--- src/rtl/race_logic_pkg.sv ---
// Shared definitions for race-logic stages and their binary readout.
//   dec_state_t     : first-pulse decoder state
//   GAMMA_DEFAULT   : default aclk cycles per gamma cycle
//   infinity_code() : "no spike" time encoding, equal to the gamma cycle length
package race_logic_pkg;

  typedef enum logic [1:0] {IDLE, HIGH, DONE} dec_state_t;

  localparam int GAMMA_DEFAULT = 16;

  function automatic int infinity_code(input int gamma);
    return gamma;
  endfunction

endpackage

--- src/rtl/gamma_counter.sv ---
// Gamma-cycle index counter with end-of-cycle strobe.
//   aclk : clock (posedge)
//   grst : synchronous active-high reset; next cycle is index 0
//   gcnt : current cycle index 0..GAMMA_CYCLE_WIDTH-1
//   eoc  : high while gcnt is the last index of the gamma cycle
module gamma_counter #(
  parameter  int GAMMA_CYCLE_WIDTH = 16,
  localparam int CW = $clog2(GAMMA_CYCLE_WIDTH)
) (
  input  logic          aclk,
  input  logic          grst,
  output logic [CW-1:0] gcnt,
  output logic          eoc
);

  localparam logic [CW-1:0] LAST = CW'(GAMMA_CYCLE_WIDTH - 1);

  assign eoc = (gcnt == LAST);

  always_ff @(posedge aclk) begin
    if (grst)     gcnt <= '0;
    else if (eoc) gcnt <= '0;
    else          gcnt <= gcnt + CW'(1);
  end

endmodule

--- src/rtl/pulse_time_decoder.sv ---
// Measures the first pulse of each gamma cycle on pulse_in (onset index and
// width in aclk cycles) and publishes it over a valid/ready handshake.
//   aclk      : clock (posedge)
//   grst      : synchronous active-high reset, also restarts the gamma cycle
//   pulse_in  : pulse-width-coded spike
//   ready     : consumer accepts result when valid && ready
//   rise_time : onset index, GAMMA_CYCLE_WIDTH when no spike
//   width     : pulse width in cycles, 0 when no spike
//   no_spike  : no onset this cycle
//   truncated : pulse still high at end of cycle
//   valid     : result available, held stable until accepted
//   overrun   : sticky, a result was dropped while the previous one was pending
module pulse_time_decoder
  import race_logic_pkg::*;
#(
  parameter  int GAMMA_CYCLE_WIDTH = GAMMA_DEFAULT,
  localparam int TW = $clog2(GAMMA_CYCLE_WIDTH + 1)
) (
  input  logic          aclk,
  input  logic          grst,
  input  logic          pulse_in,
  input  logic          ready,
  output logic [TW-1:0] rise_time,
  output logic [TW-1:0] width,
  output logic          no_spike,
  output logic          truncated,
  output logic          valid,
  output logic          overrun
);

  localparam int          CW  = $clog2(GAMMA_CYCLE_WIDTH);
  localparam logic [TW-1:0] INF = TW'(infinity_code(GAMMA_CYCLE_WIDTH));

  logic [CW-1:0] gcnt;
  logic          eoc;
  logic          prev;
  dec_state_t    state, st_n;
  logic [TW-1:0] rise_q, rise_n;
  logic [TW-1:0] wcnt, wcnt_n;

  gamma_counter #(.GAMMA_CYCLE_WIDTH(GAMMA_CYCLE_WIDTH)) u_gcnt (
    .aclk (aclk),
    .grst (grst),
    .gcnt (gcnt),
    .eoc  (eoc)
  );

  // Effect of the current sample; at EOC this is also what gets published.
  always_comb begin
    st_n   = state;
    rise_n = rise_q;
    wcnt_n = wcnt;
    case (state)
      IDLE: if (pulse_in && !prev) begin
        st_n   = HIGH;
        rise_n = TW'(gcnt);
        wcnt_n = TW'(1);
      end
      HIGH: if (pulse_in) wcnt_n = (wcnt == INF) ? wcnt : wcnt + TW'(1);
            else          st_n   = DONE;
      default: ;
    endcase
  end

  always_ff @(posedge aclk) begin
    if (grst) begin
      state     <= IDLE;
      prev      <= 1'b0;
      rise_q    <= '0;
      wcnt      <= '0;
      rise_time <= '0;
      width     <= '0;
      no_spike  <= 1'b0;
      truncated <= 1'b0;
      valid     <= 1'b0;
      overrun   <= 1'b0;
    end else begin
      // prev cleared at EOC so a pulse high at index 0 counts as an onset.
      prev <= eoc ? 1'b0 : pulse_in;
      if (eoc) begin
        state  <= IDLE;
        rise_q <= '0;
        wcnt   <= '0;
      end else begin
        state  <= st_n;
        rise_q <= rise_n;
        wcnt   <= wcnt_n;
      end

      if (eoc) begin
        // A pending result is never overwritten; the new one is dropped.
        if (!valid || ready) begin
          valid <= 1'b1;
          case (st_n)
            IDLE: begin
              rise_time <= INF;
              width     <= '0;
              no_spike  <= 1'b1;
              truncated <= 1'b0;
            end
            HIGH: begin
              rise_time <= rise_n;
              width     <= wcnt_n;
              no_spike  <= 1'b0;
              truncated <= 1'b1;
            end
            default: begin
              rise_time <= rise_n;
              width     <= wcnt_n;
              no_spike  <= 1'b0;
              truncated <= 1'b0;
            end
          endcase
        end else begin
          overrun <= 1'b1;
        end
      end else if (ready) begin
        valid <= 1'b0;
      end
    end
  end

endmodule
--- config.mk ---
export PLATFORM = ihp-sg13g2
export DESIGN_NAME = pulse_time_decoder
export DESIGN_NICKNAME = d
export VERILOG_FILES = /design/src/rtl/race_logic_pkg.sv /design/src/rtl/gamma_counter.sv /design/src/rtl/pulse_time_decoder.sv
export SDC_FILE = /design/constraint.sdc
export NUM_CORES = 1
export LEC_CHECK = 0
export ABC_AREA = 1
export BUFFER_PORTS_ARGS = -buffer_cell sg13g2_buf_2
export CAP_MARGIN = 10
export CORE_UTILIZATION = 38
export CTS_CLUSTER_SIZE = 5
export DETAILED_ROUTE_END_ITERATION = 12
export PLACE_DENSITY = 0.53
export RECOVER_POWER = 25
export SLEW_MARGIN = 25
export SYNTH_ARGS = -nofsm -noshare
export SYNTH_HDL_FRONTEND = slang
export SYNTH_SLANG_ARGS = --single-unit
--- constraint.sdc ---
create_clock -name aclk -period 1.2 [get_ports aclk]
set_input_delay 0.06 -clock aclk [delete_from_list [all_inputs] [get_ports aclk]]
set_output_delay 0.06 -clock aclk [all_outputs]
set_load 0.05 [all_outputs]
* Yosys cells after proc, flatten, opt, wreduce, memory -nomap -nowiden
Index checks and enable logic that the tools add are counted.
** Word-level totals
- Flip-flop bits (word level) :: 31
- Bits of input ports :: 4
- Output and inout bits :: 14
** Cells by class
- Add/subtract/negate cells :: 2
- Equality and inequality tests :: 5
- Mux-type cells :: 16
- Bitwise logic cells :: 1
- Reduce and logical (&&, ||, !) cells :: 11
** Operators by type and width (count)
- 5-bit 2-to-1 mux :: 7
- 5-bit one-hot mux with 2 select lines :: 1
- 2-bit AND reduction :: 3
- 5-bit by 1-bit adder with 5-bit output, second input constant :: 1
- 5-bit equality test, second input constant :: 1
- 1-bit 2-to-1 mux :: 5
- 4-bit by 1-bit adder with 4-bit output, second input constant :: 1
- 2-bit by 1-bit equality test with 1-bit output, second input constant :: 2
- 4-bit equality test, second input constant :: 1
- 2-bit zero test :: 2
- 2-bit 2-to-1 mux :: 2
- 2-bit one-hot mux with 2 select lines :: 1
- 1-bit zero test :: 2
- 2-bit by 1-bit inequality test with 1-bit output, second input constant :: 1
- 2-bit nonzero test :: 1
- 2-bit OR reduction :: 1
- 1-bit logical AND :: 1
- 1-bit logical OR :: 1
- 1-bit NOT :: 1

* Depth between registers and ports, before layout
Gate-level depths: netlist (run 1).
- Word-level depth :: 6
- Mapped depth :: 9

* Cells and area by module
Synthesis (run 1) repeated with hierarchy kept, for this count alone.
** Unflattened totals
- Cells, all modules :: 152
- Area, all modules :: 2605.5 µm²
** By module, submodules not included
- pulse_time_decoder :: instances 1, cells an instance 132, area each 2269.8 µm², seq. area each 1322.7 µm²
- gamma_counter :: instances 1, cells an instance 20, area each 335.7 µm², seq. area each 196.0 µm²

* Least setup slack after synthesis (run 1)
Ideal clock, no wire load.
- Kind :: reg-to-reg
- Start :: register u_gcnt.gcnt[0]
- End :: register width[2]
- Library setup time :: 0.126 ns
- Arrival :: 0.798 ns
- Setup slack :: 0.276 ns
- Cell stages (with the launch flop) :: 10
- Path buffers :: 1
- Clock period less this slack :: 0.924 ns
- Path through :: dfrbpq_1 nand2_2 nor2_2 inv_2 nor2_2 nand2_2 nor2_2 buf_8 nand3_1 a21oi_1
** Between the ends
- Word-level cells in the longest chain between the ends :: 2
** RTL lines
- start: declaration :: line gamma_counter.sv:12 : output logic [CW-1:0] gcnt,
- start signal: assignment :: line gamma_counter.sv:23 : else gcnt <= gcnt + CW'(1);
- 4-bit equality test :: line gamma_counter.sv:18 : assign eoc = (gcnt == LAST);
- 2-bit AND reduction (no line)
- end signal: assignment :: line pulse_time_decoder.sv:103 : width <= wcnt_n;
- end signal: assignment :: line pulse_time_decoder.sv:109 : width <= wcnt_n;
- end: declaration :: line pulse_time_decoder.sv:24 : output logic [TW-1:0] width,
No other way between the ends.
A chain may end at the register's enable or synchronous reset.

* Final worst setup path (run 1)
- Start :: register u_gcnt.gcnt[0]
- End :: register width[1]
The elaborated chain is that of the path after synthesis.

==> results of run 1 <==
[timing repair]
action / CTS / global route
hold endpoints to repair: 1 / 1
gates resized for setup: 0 / 1
hold buffers: 1 / 1
setup endpoints to repair: 0 / 3
[power by group through the flow]
stage	clock network (uW)	logic (uW)	registers (uW)
floorplan	0	64.9	1440
global placement	0	87.1	1450
detailed placement	0	87.4	1450
CTS	532	90.0	1430
global route	582	105	1430
finish	508	92.0	1430
[worst min-delay path, cell delays in order]
cell and delay, ns:
buf_2 0.05, nand2b_1 0.09, a21oi_1 0.07
[path summary, 6_finish.rpt]
check	to	slack, ns	cells past startpoint
setup reg to reg	width[1]	0.11	9
setup / recovery	width[1]	0.11	9
hold / removal	valid	0.09	3
hold reg to reg	rise_q[4]	0.29	1
[cell type report]
type                            count  share of cell area (%)
Clock buffer                        9                    4.27
Clock inverter                      1                   0.178
Inverter                           14                    2.55
Multi-Input combinational cell     98                    28.4
Sequential cell                    31                    49.6
Tie cell                           31                    7.35
Timing Repair Buffer               26                    7.64
[cell families (layout without fill, tap and decap cells)]
group,count (synthesis),count (layout),synth area share (%)
mux,2,2,1.43
compound gates,22,22,8.24
buf+inv,19,50,5.31
simple gates,74,74,24.7
other cells,1,31,0.287
flops,31,31,60.0
[registers in the layout (all words and copies together) (netlist names)]
name         count
wcnt             5
prev             1
overrun          1
rise_q           5
valid            1
truncated        1
u_gcnt.gcnt      4
width            5
rise_time        5
state            2
no_spike         1
[stage by stage]
step / setup TNS, ns / setup WS, ns / hold WS, ns / total power, uW / util, %
5_1_grt: -0.00171 / -0.00171 / 0.0928 / 2120 / 47.6
2_1_floorplan: 0 / 0.276 / 0.157 / 1510 / -
3_5_place_dp: 0 / 0.111 / 0.200 / 1530 / 45.1
4_1_cts: 0 / 0.0950 / 0.00906 / 2050 / 47.5
6_report: 0 / 0.111 / 0.0947 / 2030 / 47.6
3_3_place_gp: 0 / 0.165 / 0.199 / 1530 / 45.1
[routing by layer]
layer | vias to the layer above | wire [um] | GRT usage (%)
Metal1 | 600 | - | -
Metal2 | 469 | 1910 | 10.6
Metal3 | 11 | 2090 | 8.03
Metal4 | 0 | 99 | 0
Metal5 | - | 0 | 0
[cell usage after synthesis]
library cell,instances
a22oi_1,5
buf_2,2
nand2b_1,3
nand3_1,4
and2_1,7
buf_8,1
buf_1,2
nor2_1,18
nand4_1,1
nand2_1,24
tiehi,1
nand2_2,2
nor3_1,5
mux2_1,2
nand3b_1,1
dfrbpq_1,31
inv_2,1
and3_1,3
inv_1,13
a21oi_1,13
nor2_2,4
o21ai_1,4
nor2b_2,1
nor2b_1,1
==> results.txt, run 1 <==
* IO buf count: 17
* Critical Path Start Type: flop
- Commonest cells after routing, fill and taps aside: 31 x dfrbpq_1, 31 x tiehi, 24 x nand2_1
- Net switching is approximately 15% of the power.
* Area taken by flip-flops and latches: approximately 1500 sq um
* Per-instance average area after synthesis: 17.0 sq um
- Timing would allow up to around 0.92 GHz.
* Synthesized instance count: 149
- In this run, CTS created clock tree buffers numbering 9.
* Power share of the clock group: around a quarter
- The routed design has between 4 and 5 mm of wire.
- Worst Path Class, Setup: flop to flop
* Area Growth Syn to Fin: 21.0%
- Clock tree from TritonCTS: built
- Warning count from the yosys run: 1
- For this block, the via count after detailed routing is between 1,000 and 1,500.
- In this run, placement finished with an instance count of between 150 and 200.
- Clock latency on the worst-skew pair, taken at its later pin, is 0.21 ns.
- The via count of the first global-routing pass is 1,136.
- The internal portion of the total power is 1730 uW.
- Clock skew on the completed layout was measured at approximately 0.0038 ns.
- CTS saw 31 sinks.
- In this design, the stage delay of the slowest critical-path cell is 0.22 ns.
* Number of max-cap violations: 0
- Traced cell by cell, the critical path runs through nand2_2, nor2_2, inv_2, nor2_2, nand2_2, nor2_2, buf_4, nand2_1, a21oi_1.
- Post-Layout Cell Count: 210
- Syn Std Cell Area: about 2500 sq um
- Delay-heaviest family, CP: simple AND/OR/NAND/NOR gates
* Cell type contributing the most total cell area after synthesis: dfrbpq_1
- Number of max-fanout violations in the final report: 0
- Total number of nets in the final design: approximately 220
- Start point of the critical path: u_gcnt.gcnt[0]
- Hold Path Origin: ready
* Share of final-layout standard cells stronger than drive strength 1: 12.4%
* Worst rel slew slack: between 90 and 100%
- At the worst endpoint, the required time is approximately 1.3 ns.
- Dividing the detail-routed wire length by the instance count gives between 15 and 20 um.
- In this run the worst path has a maximum fanout of 7.
* CP Data Arrival Time: 1.17 ns
* Detailed Route Iter0 Violations: 30
- 0 antenna diodes ended up in the layout.
- The analysis attributes to cell leakage a power of roughly 0.22 uW.
- Total congestion overflow after global routing: 0
* Antenna violations before repair: 0
- Final critical-path required period: approximately 1.1 ns
- The initial utilization of the core area, before any placement, comes to between 30 and 40%.
* Category of the worst setup path capture point: flop
- The wire-length estimate of the detail-placed layout is between 3 and 4 mm.
- Clock-pin slew on the worst setup and hold paths: roughly 0.040 ns
- Total power density per cell area: approximately 660 nW/um^2
- Worst r2r src: u_gcnt.gcnt[0]
* Number of fill cells in the layout: about 410
- Critical path buffer and inverter count: 2
- Period utilization: a little over 90%
* Tap cells: 0
- Largest cells by area after synthesis: dfrbpq_1 60%, nand2_1 6.9%, nor2_1 5.2%, a21oi_1 4.7%, inv_1 2.8%
* Most used cell, CP: nor2_2
- Setup violations remaining at the end of the flow were counted as 0.
- Synthesized flop and latch total: 31
* Die boundary width: about 120 um
- Peak VDD IR: 7.81 mV
- The analysis attributes to net switching a power of 299 uW.
- Number of routed nets with antenna violations: 0
* Die area: roughly 14,000 sq um
- Before antenna repair, the detailed router went through 4 iterations.
- The tightest min-delay check is of the primary input to flop type.
- Max clock buf depth: 2
- Routability-driven placement finished with a final weighted congestion of 0.478.
- Number of vias per cell: approximately 5.1
- Global routing usage summed across all routing layers: 4.59%
* Total count of max-transition violations in the final report: 0
* Number of buffers added for setup after CTS: 0
- After detailed placement, the total cell area comes to roughly 2900 sq um.
- Combinational logic is responsible for under 10% of the overall power.
- The tree is rooted in a buf_4.
* Post-synthesis cell type count: 24
- Cell with the largest stage delay on the worst path: dfrbpq_1
- Area occupied by multi-input gates: slightly below 900 sq um
* Sequential share of power: ~70%
- Maximum level of the CTS H-tree: 3
- The floorplan has 21 rows.
- In the routed design, unresolved DRC markers number 0.
- Fin area: between 3000 and 4000 sq um
- Worst Max-Slew Pin Slew: 0.230 ns
* First-pass GRT wire length: around 6.6 mm
* Result of the run: complete, no violations
- Die boundary height: ~120 um
- Entering global routing, the biggest net connects 9 pins.
* Core outline area: approximately 6400 sq um
- After synthesis, flip-flops and latches occupy around three fifths of the total area.
- The synthesized design devotes to its leading area cell type around three fifths of total area.
* Final Hold Violating Endpoints: 0
- Number of top-level pins: 18
Power figures use the tool's default switching activity.
==> run 2: changes to the inputs <==
CELL_PAD_IN_SITES_DETAIL_PLACEMENT = 0   (was unset)
CELL_PAD_IN_SITES_GLOBAL_PLACEMENT = 2   (was unset)
CORE_MARGIN = 18   (was unset)
PLACE_DENSITY = 0.76   (was 0.53)
==> results.txt, run 2 (same netlist as run 1, synthesis figures left out) <==
* Peak VDD IR: 4.87 mV (-38%)
- Number of vias per cell: 4.97 (-3.4%)
- The final antenna diode count came to 0 (unchanged).
- The global-route total usage across every layer is 4.63% (+0.044 points).
- The max-fanout violation count was 0 (unchanged).
- Result of the run: complete, no violations
- CP Data Arrival Time: 1.18 ns (about the same)
- Worst r2r src: u_gcnt.gcnt[0]
- The delay of the slowest critical-path stage was 0.20 ns (-0.02 ns).
- The area of the multi-input gates was 867 sq um (-0.42%).
- Core outline area: 6440 sq um (unchanged)
* Critical Path Start Type: flop
- Number of routed nets with antenna violations: 0 (unchanged)
- The worst register-to-register path ends at rise_time[0].
* Number of max-cap violations: 0 (unchanged)
- Worst hold-check path type: primary input to flop
- The number of well-tap cells placed was 0 (unchanged).
* Delay-heaviest family, CP: simple AND/OR/NAND/NOR gates
- IO buf count: 17 (unchanged)
- The final wirelength is 4.11 mm (+0.24%).
- The clock-pin slew of the registers on the worst-case setup and hold paths is 0.04 ns (about the same).
* Total of hold buffers inserted after clock tree synthesis: 0 (-1)
- The total buffers and inverters traversed by the critical path is 3 (+1).
- The number of standard cells in the final layout excluding fillers came to 211 (+0.48%).
* Cell leakage power: 0.220 uW (+1.9%)
* Worst rel slew slack: 90.9% (about the same)
- Smallest hold slack: 0.0153 ns (-0.0794 ns)
- Relative to the synthesized area, the layout overhead comes to 20.4%.
- Hold depth: 2 (-1)
* Period utilization: 90.0% (-0.80 points)
* Maximum level of the CTS H-tree: 3 (unchanged)
* Number of detailed-route iterations in the first pass: 3 (-1)
- The worst-margin pin slew was 0.229 ns (-0.00105 ns).
- Number of clock buffers inserted by TritonCTS: 9 (unchanged)
* Initial core utilization: 39.3% (unchanged)
- The height of the chip was 118 um (+0.86%).
- The remaining routing DRC violations was 0 (unchanged).
- Tracing the worst setup path back leads to its startpoint at u_gcnt.gcnt[0].
- Summed negative setup slack over all endpoints: 0 ns (unchanged)
- Hold Path Origin: grst
- Maximum number of pins on one net before global-route repair: 9 (unchanged)
- CP required: 1.30 ns (+0.02 ns)
- In the layout the commonest cells are 31 x dfrbpq_1, 31 x tiehi, 25 x nand2_1.
- The worst setup path is captured at a flop.
* Total of endpoints with negative setup slack in the final report: 0 (unchanged)
- The chip width was 118 um (+0.86%).
- The worst setup skew after layout was 0.00489 ns (+0.00107 ns).
* Antenna violations before repair: 0 (unchanged)
- Final Hold Violating Endpoints: 0 (unchanged)
- The maximum fanout along the worst path is 7 (unchanged).
* Number of fill cells in the layout: 395 (-4.1%)
* Clock latency on the worst-skew pair: 0.22 ns (about the same)
- The overall overflow remaining after global route was 0 (unchanged).
- TritonCTS built the clock tree.
- Register-to-Register Setup Slack: 0.12 ns (about the same)
- Final critical-path required period: 1.08 ns (-0.00963 ns)
- For hold timing, the worst endpoint is rise_time[2].
- Maximum clock rate: 0.926 GHz (+0.89%)
- Worst Path Class, Setup: flop to flop
* Area taken by flip-flops and latches: 1520 sq um (unchanged)
- The critical path goes through nand2_1, nor2_2, inv_2, nor2_2, nand2_2, buf_2, buf_2, a22oi_1, nor2_1.
* Clk sinks: 31 (unchanged)
* Total number of nets in the final design: 216 (+0.47%)
- Cell chosen for the clock root: buf_4
- Unrepaired setup endpoints after global routing: no
- The maximum clock insertion buffer count came to 2 (unchanged).
- The via count of the first global-routing pass came to 1,156 (+1.8%).
* First-pass GRT wire length: 6.84 mm (+3.3%)
- The number of I/O pins was 18 (unchanged).
* Cell with the largest stage delay on the worst path: dfrbpq_1
- The power density over cell area was 667 nW/um^2 (+0.52%).
- The area enclosed by the die boundary came to 13,800 sq um (+1.7%).
* Total count of max-transition violations in the final report: 0 (unchanged)
- Avg WL per Cell: 19.5 um (-0.23%)
- The share of post-route cells with drive strength above 1 is 12.8% (+0.42 points).
- Register-to-Register Path Depth: 9 (unchanged)
* Power, Total: 2030 uW (about the same)
- Number of placed instances, taps included: 199 (+0.51%)
- The initial DRC count is 28 (-6.7%).
* DP Wirelength: 3.22 mm (+2.8%)
- The weighted congestion at the end of routability-driven global placement came to 0.478 (about the same).
- Row count: 21 (unchanged)
* Via count of the routed design: 1,048 (-3.0%)
run 2: cell types whose count changed in the layout (fill, tap and decap cells not counted), sizes merged:
cell / change
buf: +3
dlygate4sd3: -2
run 2: per-layer routing:
metal / vias up / wire length (um) / GRT usage (%)
Metal1: 601 / - / -
Metal2: 447 / 2170 / 11.2
Metal3: 0 / 1940 / 7.74
Metal4: 0 / 0 / 0
Metal5: - / 0 / 0
run 2: report_power, final:
group	switching [uW]	total, uW	internal (uW)
Sequential	8.93	1430	1420
Clock	237	513	276
Combinational	57.7	87.1	29.4
run 2: layout make-up:
type	instances	share of cell area [%]
sequential	31	49.9
multi-input combinational	98	28.5
tie	31	7.39
timing repair buffer	27	7.27
clock buffer	9	4.29
inverter	14	2.56
clock inverter	1	0.179
run 2: what timing repair did:
| item | in CTS | in global routing |
|---|---|---|
| resized for setup | 0 | 3 |
| setup endpoints to repair | 0 | 7 |
| setup buffers | 0 | 2 |
run 2: worst reg2reg max path: cells and delay by family, from the launching register on:
kind | cells | stage delay, ns
and+or+nand+nor | 5 | 0.38
buffers and inverters | 3 | 0.27
DFF | 1 | 0.20
AOI/OAI and AO/OA | 1 | 0.11
run 2: worst max-delay path by stage:
stage                   end  slack (ns)  depth (start not counted)
3_3_place_gp   rise_time[1]        0.12                          7
6_report       rise_time[0]        0.12                          9
5_1_grt            width[1]       0.008                          9
4_1_cts        rise_time[0]        0.06                          9
2_1_floorplan      width[2]        0.28                          9
3_5_place_dp   rise_time[0]        0.07                          9
run 2: per-stage QoR:
stage / cell area [sq um] / utilization [%] / setup WS (ns)
floorplan: 2750 / - / 0.276
global placement: 2910 / 45.1 / 0.119
detailed placement: 2910 / 45.1 / 0.0669
CTS: 3040 / 47.3 / 0.0558
global route: 3050 / 47.3 / 0.00772
finish: 3050 / 47.3 / 0.120
==> run 3: changes to the inputs <==
ABC_CLOCK_PERIOD_IN_PS = 900   (was unset)
CORE_UTILIZATION = 34   (was 38)
PLACE_DENSITY = 0.72   (was 0.76)
clock period = 0.9 ns   (was 1.2 ns; I/O delays follow)
==> results.txt, run 3 (same netlist as run 1, synthesis figures left out) <==
- Cell leakage power: 0.231 uW (+4.7%)
- The total clock sinks is 31 (unchanged).
- The highest achievable clock rate came to 1.03 GHz (+11%).
- Die area: 15,000 sq um (+8.1%)
* Final critical-path required period: 0.971 ns (-0.109 ns)
- The ratio of final minimum period to clock period is 108% (+18 points).
- Cell chosen for the clock root: buf_4
* Utilization after layout: 50.6% (+3.3 points)
- The worst register-to-register path ends at rise_time[1].
* Violated checks: negative setup slack
- Metal2 layer wirelength in the final routing: 2.69 mm (+24%)
- The worst setup skew after layout is 0.00379 ns (-0.00110 ns).
* DP Wirelength: 3.54 mm (+10%)
- The initial DRC count came to 43 (+54%).
- CP Data Arrival Time: 1.07 ns (-0.11 ns)
- Clock latency on the worst-skew pair: 0.23 ns (about the same)
- TritonCTS built the clock tree.
- Category of the worst setup path capture point: flop
- Die boundary height: 122 um (+4.0%)
* CP required: 1.00 ns (-0.30 ns)
- Maximum level of the CTS H-tree: 3 (unchanged)
* Start point of the critical path: u_gcnt.gcnt[1]
- The number of setup violations in the final report is 16 (+16).
* Capture point of the worst path: rise_time[1]
- Peak VDD IR: 22.8 mV (+370%)
- Number of top-level pins: 18 (unchanged)
- Worst Max-Slew Pin Slew: 0.163 ns (-0.0655 ns)
- The number of nets in the final layout is 267 (+24%).
- The summed negative setup slack over all endpoints was -0.631 ns (-0.631 ns).
* Avg WL per Cell: 18.7 um (-4.0%)
- Core outline area: 7150 sq um (+11%)
* Crit path setup slack, layout: -0.0709 ns (-0.191 ns)
- The number of search-and-repair iterations in the first detailed-routing pass was 4 (+1).
* Area Growth Syn to Fin: 42.9%
- Highest net fanout along the worst path: 4 (-3)
* First-pass GRT wire length: 7.75 mm (+13%)
- Number of clock buffers inserted by TritonCTS: 9 (unchanged)
- The overall overflow remaining after global route was 0 (unchanged).
- Number of vias per cell: 4.63 (-6.7%)
- Worst r2r src: u_gcnt.gcnt[1]
* Share of final-layout standard cells stronger than drive strength 1: 28.2% (+15 points)
- Die boundary width: 122 um (+4.0%)
- Global placer's final weighted congestion: 0.503 (+5.2%)
- Worst hold-check path type: primary input to flop
* Number of DRC violations after detailed routing: 0 (unchanged)
- Worst Path Class, Setup: flop to flop
* Topmost layer with routed signal wires: Metal4
- The via count of the first global-routing pass was 1,303 (+13%).
- The final antenna diode count was 0 (unchanged).
* Total count of max-transition violations in the final report: 0 (unchanged)
- The Metal3 layer wire length in the routed design is 2.19 mm (+13%).
- The number of antenna violations at the first check in global routing came to 0 (unchanged).
* Via count of the routed design: 1,214 (+16%)
* Unrepaired setup endpoints after global routing: yes
- The maximum number of pins on one net before global-route repair was 9 (unchanged).
* Number of routed nets with antenna violations: 0 (unchanged)
- The maximum clock insertion buffer count came to 2 (unchanged).
- The worst setup path is launched from a flop.
- Row count: 22 (+4.8%)
- Initial core utilization: 35.4% (-3.9 points)
- Result of the run: complete, but fails checks
* Hold depth: 4 (+2)
- The clock-pin slew of the registers on the worst-case setup and hold paths came to 0.04 ns (about the same).
* Wire length reported by the detailed router: 4.90 mm (+19%)
* Tap cells: 0 (unchanged)
* Hold Path Origin: pulse_in
* Global routing usage summed across all routing layers: 5.02% (+0.39 points)
* Final Hold Violating Endpoints: 0 (unchanged)
* Worst rel slew slack: 93.5% (+2.6 points)
* Total power density per cell area: 776 nW/um^2 (+16%)
- The Metal4 layer wire length in the routed design was 25 um (+25 um).
* Register-to-Register Setup Slack: -0.07 ns (-0.19 ns)
* Register-to-Register Path Depth: 9 (unchanged)
* Number of max-cap violations: 0 (unchanged)
- The number of buffers inserted by port buffering was 17 (unchanged).
* Number of max-fanout violations in the final report: 0 (unchanged)
- Leading cell type in the layout, fill and taps excluded: buf_1
* Commonest cells after routing, fill and taps aside: 47 x buf_1, 31 x tiehi, 27 x dfrbpq_1
-- run 3: changes by cell type in the layout (fill, tap and decap cells not counted), sizes merged --
cell and delta:
dlygate4sd3 +1, buf +50
-- run 3: how the worst min path moves through the flow --
stage	to	slack, ns
4_1_cts	prev	0.05
6_report	prev	0.05
5_1_grt	prev	0.06
3_3_place_gp	u_gcnt.gcnt[1]	0.22
3_5_place_dp	u_gcnt.gcnt[1]	0.22
2_1_floorplan	prev	0.14
-- run 3: cell type report --
| class | count | area, sq um |
|---|---|---|
| Clock inverter | 1 | 5.44 |
| Timing Repair Buffer | 78 | 688 |
| Clock buffer | 9 | 131 |
| Sequential cell | 31 | 1530 |
| Tie cell | 31 | 225 |
| Multi-Input combinational cell | 98 | 954 |
| Inverter | 14 | 87.1 |
| Fill cell | 460 | 3530 |
-- run 3: metal layers --
layer   up-vias  GRT usage (%)
Metal4        0              0
Metal5        -              0
Metal1      701              -
Metal2      499           12.7
Metal3       14           7.95
-- run 3: what timing repair did --
| item | CTS | global route |
|---|---|---|
| resized for setup | 20 | 18 |
| endpoints found under the setup margin | 20 | 27 |
| pin swaps | 12 | 16 |
| hold buffers | 1 | 0 |
| setup buffers | 18 | 4 |
| hold endpoints to repair | 2 | 0 |
-- run 3: power breakdown --
group          switching, uW  internal (uW)
combinational            107           87.7
sequential              8.83           1900
clock                    336            368
total                    452           2350
-- run 3: stage by stage --
stage               worst slack [ns]  total power [uW]  instances  hold WS (ns)  instance area, sq um
finish                       -0.0709              2810        262        0.0538                  3620
global route                  -0.149              2920        262        0.0595                  3620
CTS                          -0.0802              2820        262        0.0505                  3550
detailed placement            -0.170              2080        234         0.220                  3180
global placement              -0.130              2070        234         0.219                  3180
floorplan                   -0.00847              2010        179         0.142                  2750
-- run 3: worst max-delay path, cell delays in order, from the launching register on --
cell,delay (ns)
dfrbpq_2,0.19
nand2_2,0.06
nor2_2,0.07
inv_2,0.04
nor2_2,0.06
nand2_2,0.06
nor2_2,0.12
buf_1,0.13
a22oi_1,0.07
nor2_1,0.06
